--- config.mk ---
export PLATFORM = asap7
export DESIGN_NAME = hazard_scoreboard_unit
export DESIGN_NICKNAME = d
export VERILOG_FILES = /design/src/rtl/hazard_scoreboard_unit.sv
export SDC_FILE = /design/constraint.sdc
export NUM_CORES = 1
export LEC_CHECK = 0
export BUFFER_PORTS_ARGS = -buffer_cell BUFx3_ASAP7_75t_R
export CORE_ASPECT_RATIO = 2
export CORE_MARGIN = 1
export CORE_UTILIZATION = 30
export CORNER = WC
export DETAILED_ROUTE_END_ITERATION = 10
export PLACE_DENSITY = 0.48
export SLEW_MARGIN = 25
export SYNTH_ARGS = -nofsm -noshare
export SYNTH_HDL_FRONTEND = slang
export SYNTH_SLANG_ARGS = --single-unit
--- constraint.sdc ---
# times in ps, capacitances in fF
create_clock -name clk_i -period 870 [get_ports clk_i]
set_input_delay 43.5 -clock clk_i [delete_from_list [all_inputs] [get_ports clk_i]]
set_output_delay 43.5 -clock clk_i [all_outputs]
set_load 1 [all_outputs]
--- src/rtl/hazard_scoreboard_unit.sv ---
// hazard_scoreboard_unit
//   Per-register countdown scoreboard for the ID stage of a 5-stage RV32
//   pipeline. Each architectural register carries a counter loaded when a
//   producer issues. A consumer may proceed once that counter has drained far
//   enough: EX-stage consumers need cnt <= BR_EXTRA, and ID-stage branch
//   compares need cnt == 0. A taken redirect flushes IF/ID for BR_PENALTY
//   cycles.
//
// Ports
//   clk_i, rst_i                   clock, synchronous active-high reset
//   id_valid_i                     valid instruction in ID
//   id_rs1_i/id_rs2_i              source register indices
//   id_rs1_used_i/id_rs2_used_i    source is actually read
//   id_rd_i, id_regwrite_i         destination and its write enable
//   id_lat_i                       extra cycles a dependent EX consumer waits
//   id_is_branch_i                 operands are compared in ID
//   redirect_i                     taken control transfer resolved in ID
//   pc_write_o, if_id_write_o      PC / IF-ID write enables
//   if_id_flush_o                  turn IF/ID into a bubble
//   id_ex_ctrl_flush_o             zero ID/EX control (bubble into EX)
//   stall_count_o, flush_count_o   saturating performance counters
//
// state   | meaning
// --------+------------------------------------------------------------
// S_RUN   | normal operation, hazard checks active
// S_FLUSH | trailing redirect penalty cycles, ID contents ignored

module hazard_scoreboard_unit #(
  parameter int NREG       = 32,
  parameter int AW         = 5,
  parameter int CW         = 4,
  parameter int MAX_LAT    = 7,
  parameter int BR_EXTRA   = 2,
  parameter int BR_PENALTY = 1,
  parameter int PCW        = 16
) (
  input  logic           clk_i,
  input  logic           rst_i,
  input  logic           id_valid_i,
  input  logic [AW-1:0]  id_rs1_i,
  input  logic [AW-1:0]  id_rs2_i,
  input  logic           id_rs1_used_i,
  input  logic           id_rs2_used_i,
  input  logic [AW-1:0]  id_rd_i,
  input  logic           id_regwrite_i,
  input  logic [CW-1:0]  id_lat_i,
  input  logic           id_is_branch_i,
  input  logic           redirect_i,
  output logic           pc_write_o,
  output logic           if_id_write_o,
  output logic           if_id_flush_o,
  output logic           id_ex_ctrl_flush_o,
  output logic [PCW-1:0] stall_count_o,
  output logic [PCW-1:0] flush_count_o
);

  typedef enum logic {S_RUN, S_FLUSH} state_e;

  // BR_PENALTY is at most 4, so the flush counter never needs more than 2 bits.
  localparam int FLW = 2;
  localparam logic [CW-1:0]  BR_EXTRA_C = CW'(BR_EXTRA);
  localparam logic [CW-1:0]  MAX_LAT_C  = CW'(MAX_LAT);
  localparam logic [FLW-1:0] FL_INIT    = FLW'((BR_PENALTY > 1) ? BR_PENALTY - 2 : 0);

  state_e         state_q, state_d;
  logic [FLW-1:0] fl_q, fl_d;
  logic [CW-1:0]  cnt_q [NREG];
  logic [CW-1:0]  cnt_d [NREG];
  logic [PCW-1:0] stall_cnt_q, stall_cnt_d;
  logic [PCW-1:0] flush_cnt_q, flush_cnt_d;

  logic [CW-1:0]  lat_clamped;
  logic [CW-1:0]  issue_val;
  logic           rs1_blocked, rs2_blocked, waw_blocked;
  logic           stall, issue;
  logic           pc_write, if_id_write, if_id_flush, id_ex_flush;

  // Hazard evaluation always reads the pre-update counters, so an instruction
  // with rd == rs1 is checked against the older producer.
  always_comb begin
    lat_clamped = (id_lat_i > MAX_LAT_C) ? MAX_LAT_C : id_lat_i;
    issue_val   = lat_clamped + BR_EXTRA_C;
    rs1_blocked = id_rs1_used_i &
                  (id_is_branch_i ? (cnt_q[id_rs1_i] != '0) : (cnt_q[id_rs1_i] > BR_EXTRA_C));
    rs2_blocked = id_rs2_used_i &
                  (id_is_branch_i ? (cnt_q[id_rs2_i] != '0) : (cnt_q[id_rs2_i] > BR_EXTRA_C));
    // An older slow write must land no later than the younger one.
    waw_blocked = id_regwrite_i & (id_rd_i != '0) & (cnt_q[id_rd_i] > issue_val);
    stall       = ~rst_i & id_valid_i & (state_q == S_RUN) &
                  (rs1_blocked | rs2_blocked | waw_blocked);
    issue       = ~rst_i & id_valid_i & (state_q == S_RUN) & ~stall;
  end

  always_comb begin
    state_d     = state_q;
    fl_d        = fl_q;
    pc_write    = 1'b1;
    if_id_write = 1'b1;
    if_id_flush = 1'b0;
    id_ex_flush = 1'b0;
    if (!rst_i) begin
      unique case (state_q)
        S_RUN: begin
          if (stall) begin
            pc_write    = 1'b0;
            if_id_write = 1'b0;
            id_ex_flush = 1'b1;
          end else if (redirect_i) begin
            if_id_flush = 1'b1;
            if (BR_PENALTY > 1) begin
              state_d = S_FLUSH;
              fl_d    = FL_INIT;
            end
          end
        end
        S_FLUSH: begin
          if_id_flush = 1'b1;
          if (fl_q == '0) state_d = S_RUN;
          else            fl_d    = fl_q - FLW'(1);
        end
        default: state_d = S_RUN;
      endcase
    end
  end

  // x0 never holds a pending write; an issuing write overrides the decrement.
  always_comb begin
    cnt_d[0] = '0;
    for (int r = 1; r < NREG; r++) begin
      if (issue && id_regwrite_i && (id_rd_i == AW'(r)))
        cnt_d[r] = issue_val;
      else if (cnt_q[r] != '0)
        cnt_d[r] = cnt_q[r] - CW'(1);
      else
        cnt_d[r] = cnt_q[r];
    end
  end

  always_comb begin
    stall_cnt_d = stall_cnt_q;
    flush_cnt_d = flush_cnt_q;
    if (stall && (stall_cnt_q != '1))       stall_cnt_d = stall_cnt_q + PCW'(1);
    if (if_id_flush && (flush_cnt_q != '1)) flush_cnt_d = flush_cnt_q + PCW'(1);
  end

  always_ff @(posedge clk_i) begin
    if (rst_i) begin
      state_q     <= S_RUN;
      fl_q        <= '0;
      stall_cnt_q <= '0;
      flush_cnt_q <= '0;
      for (int r = 0; r < NREG; r++) cnt_q[r] <= '0;
    end else begin
      state_q     <= state_d;
      fl_q        <= fl_d;
      stall_cnt_q <= stall_cnt_d;
      flush_cnt_q <= flush_cnt_d;
      cnt_q       <= cnt_d;
    end
  end

  assign pc_write_o         = pc_write;
  assign if_id_write_o      = if_id_write;
  assign if_id_flush_o      = if_id_flush;
  assign id_ex_ctrl_flush_o = id_ex_flush;
  assign stall_count_o      = stall_cnt_q;
  assign flush_count_o      = flush_cnt_q;

endmodule

==> out/qor.yml <==
floorplanning:
  pin_count: 63
  fp.dieArea_sq_um: 713
  die_h_um: 36.8
  coreArea_sq_um: 599
  num_rows: 128
  die_w_um: 19.4
  floorplan.initialDensity: 0.303
placed_design:
  dp_hpwl_mm: 4.81
  gp_congestion: 0.665
  dpl_cell_area_sq_um: 189
  post-place-ws_ps: 26.5
  portBuffers: 62
  dpl.cell_count: 1878
logic_synthesis:
  synth_cells: 1627
  synth_area_sq_um: 181
  ys.flop_type: "DFFHQNx1"
  synth_async_sr_flop_share: 0
  syn_nets: 1654
  syn_avg_cell_area_sq_um: 0.111
  yosysWarnings: 1
  synthTopCellsByArea: "DFFHQNx1, AO21x1, OA211x2, OR3x1, NAND2x1"
  synthXorXnorAreaFrac: 0.0168
  yosysMostFrequentCell: "AO21x1"
  synth_top_area_frac: 0.256
  ys_ff_latch: 159
  synth_area_leader_cell: "DFFHQNx1"
  synth_sequential_area_ratio: 0.256
  synth_compound_area_frac: 0.295
  synth_comb_area_leader: "simple AND/OR/NAND/NOR gates"
  synth_fa_ha_area_frac: 0.00434
  synth-simple-area-share: 0.329
  synth_cell_type_count: 42
  ys_top_cells_by_count: "AO21x1, INVx1, DFFHQNx1, OR3x1, NAND2x1"
flow_run:
  max_cap_viol_count: 0
clock_network:
  cts_root_buffer: "BUFx8"
  numCtsBuffers: 17
  clk_path_buf_depth: 2
  cts_max_level: 4
  cts_sinks: 159
  clk_pin_slew_ps: 21
  postCtsResizedCells: 0
  holdBufCountCts: 0
  post-cts-setup-buffers: 0
  cts_tree: "done"
  clock_latency_ps: 125
routing:
  drt-initial-drc-count: 418
  wl_per_cell_um: 3.23
  vias: 15300
  drt-vias-per-instance: 8.01
  drc: 0
  routed_wl_mm: 6.16
  drtPass1Iterations: 6
  antenna_left: 0
timing:
  finalSetupTns_ps: 0
  fmax_mhz: 1210
  fin_ws_ps: 44.3
  slew_headroom: 0.240
  worstMarginPinSlew_ps: 243
  finalHoldViolations: 0
  rsz0062_at_grt: "no"
  period_minus_slack_ps: 826
  drv_slew: 0
  fin_skew_ps: 14.8
  setup_viol: 0
  period_share: 0.949
worst_hold_path:
  worstHoldStart: "rst_i"
  worstHoldPathType: "in -> reg"
  min_path_cells: 3
  min_to: "cnt_q[53]"
critical_path:
  cp_cell_sequence: "OR2x2, OA211x2, OR4x1, AO32x1, MAJx2, OA211x2, AOI211x1, OA21x2, OR2x2, NOR2x1, BUFx3"
  cp_max_fo: 7
  crit_arrival_ps: 782
  timing.rr.end: "cnt_q[85]"
  slowest_stage: "DFFHQNx1"
  required_ps: 827
  cp_top_family: "compound AO/OA/AOI/OAI gates"
  r2r_slack_ps: 59
  end_kind: "primary output"
  reg2reg_depth: 12
  critPathLaunch: "cnt_q[9]"
  slowest_delay_ps: 117
  r2r-start: "cnt_q[97]"
  crit_type: "reg -> out"
  startpoint_type: "register"
  critical_path_buf_inv_count: 1
grt:
  gr-total-overflow: 0
  grt_pass1_vias: 13900
  grt_usage: 0.103
  grt_max_degree: 54
  grt_pass1_wl_mm: 8.69
final_layout:
  synthToLayoutAreaGrowth_pct: 9.16
  nets: 1668
  regArea_sq_um: 46.4
  final_core_util: 0.330
  multi_input_area_sq_um: 117
  antennaDiodeCount: 0
  layout.filler_cells: 3016
  final_area_sq_um: 198
  finalNonFillerCells: 1908
  drive_gt1_frac: 0.292
status:
  status: "finished clean"
power:
  ir_drop_v: 0.00133
  p_leak_nw: 2710
  power.density_nw_per_um2: 3020
==> worst max path at each step <==
stage,depth (start not counted),slack [ps],endpoint
floorplan,15,118,cnt_q[61]
global placement,13,37,cnt_q[113]
detailed placement,13,27,cnt_q[80]
CTS,11,39,if_id_flush_o
global route,11,23,if_id_flush_o
finish,11,44,if_id_flush_o
==> metal layers <==
| metal | global-route usage | wire [um] | share of wire | up-vias |
|---|---|---|---|---|
| M7 | 0.00101 | 7 | 0.0011 | - |
| M6 | 0.0000869 | 0 | 0 | 2 |
| M5 | 0.0496 | 394 | 0.064 | 2 |
| M4 | 0.0192 | 341 | 0.055 | 170 |
| M3 | 0.253 | 3550 | 0.58 | 765 |
| M2 | 0.172 | 1870 | 0.30 | 8603 |
| M1 | - | - | - | 5735 |
==> worst min-delay path: stages <==
cell and delay [ps]:
BUFx4 52, OR3x1 39, OAI21x1 12
==> metrics by stage <==
step	total power, mW	hold slack (ps)
2_1_floorplan	0.346	74.8
3_3_place_gp	0.375	78.6
3_5_place_dp	0.376	78.1
4_1_cts	0.599	6.01
5_1_grt	0.612	4.37
6_report	0.597	12.3
==> kinds of logic after synthesis <==
family / Yosys count
simple gates: 653
compound gates: 491
buf+inv: 299
flops: 159
xor+xnor: 19
fa+ha+maj: 6
==> area by class of cell <==
class                           instances  area share
Tap cell                              256      0.0377
Timing Repair Buffer                  129      0.0575
Multi-Input combinational cell       1169       0.591
Clock buffer                           24      0.0365
Sequential cell                       159       0.234
Clock inverter                          6     0.00633
Inverter                              165      0.0368
==> registers in the layout (all words and copies together), names as in the netlist <==
name,flops
cnt_q,124
stall_count_o,16
flush_count_o,16
state_q,1
fl_q,2
==> cell usage in the layout, fill, tap and decap left out, types with 11 or more instances in the layout <==
cell / count
BUFx3: 68
AOI211x1: 17
OR4x1: 32
BUFx2: 46
NOR3x1: 15
AO221x1: 13
AO21x1: 192
AND3x1: 109
OA21x2: 57
NOR2x1: 106
OAI21x1: 44
AND4x1: 25
INVx1: 162
OR3x1: 131
AOI21x1: 14
BUFx6f: 11
AND2x2: 60
NAND2x1: 130
OA211x2: 121
BUFx16f: 16
OR2x2: 31
DFFHQNx1: 159
==> where the power goes <==
group | switching [mW] | internal (mW)
logic | 0.0765 | 0.0823
clock network | 0.0803 | 0.144
registers | 0.0197 | 0.192
(Power assumes the default switching activity.)
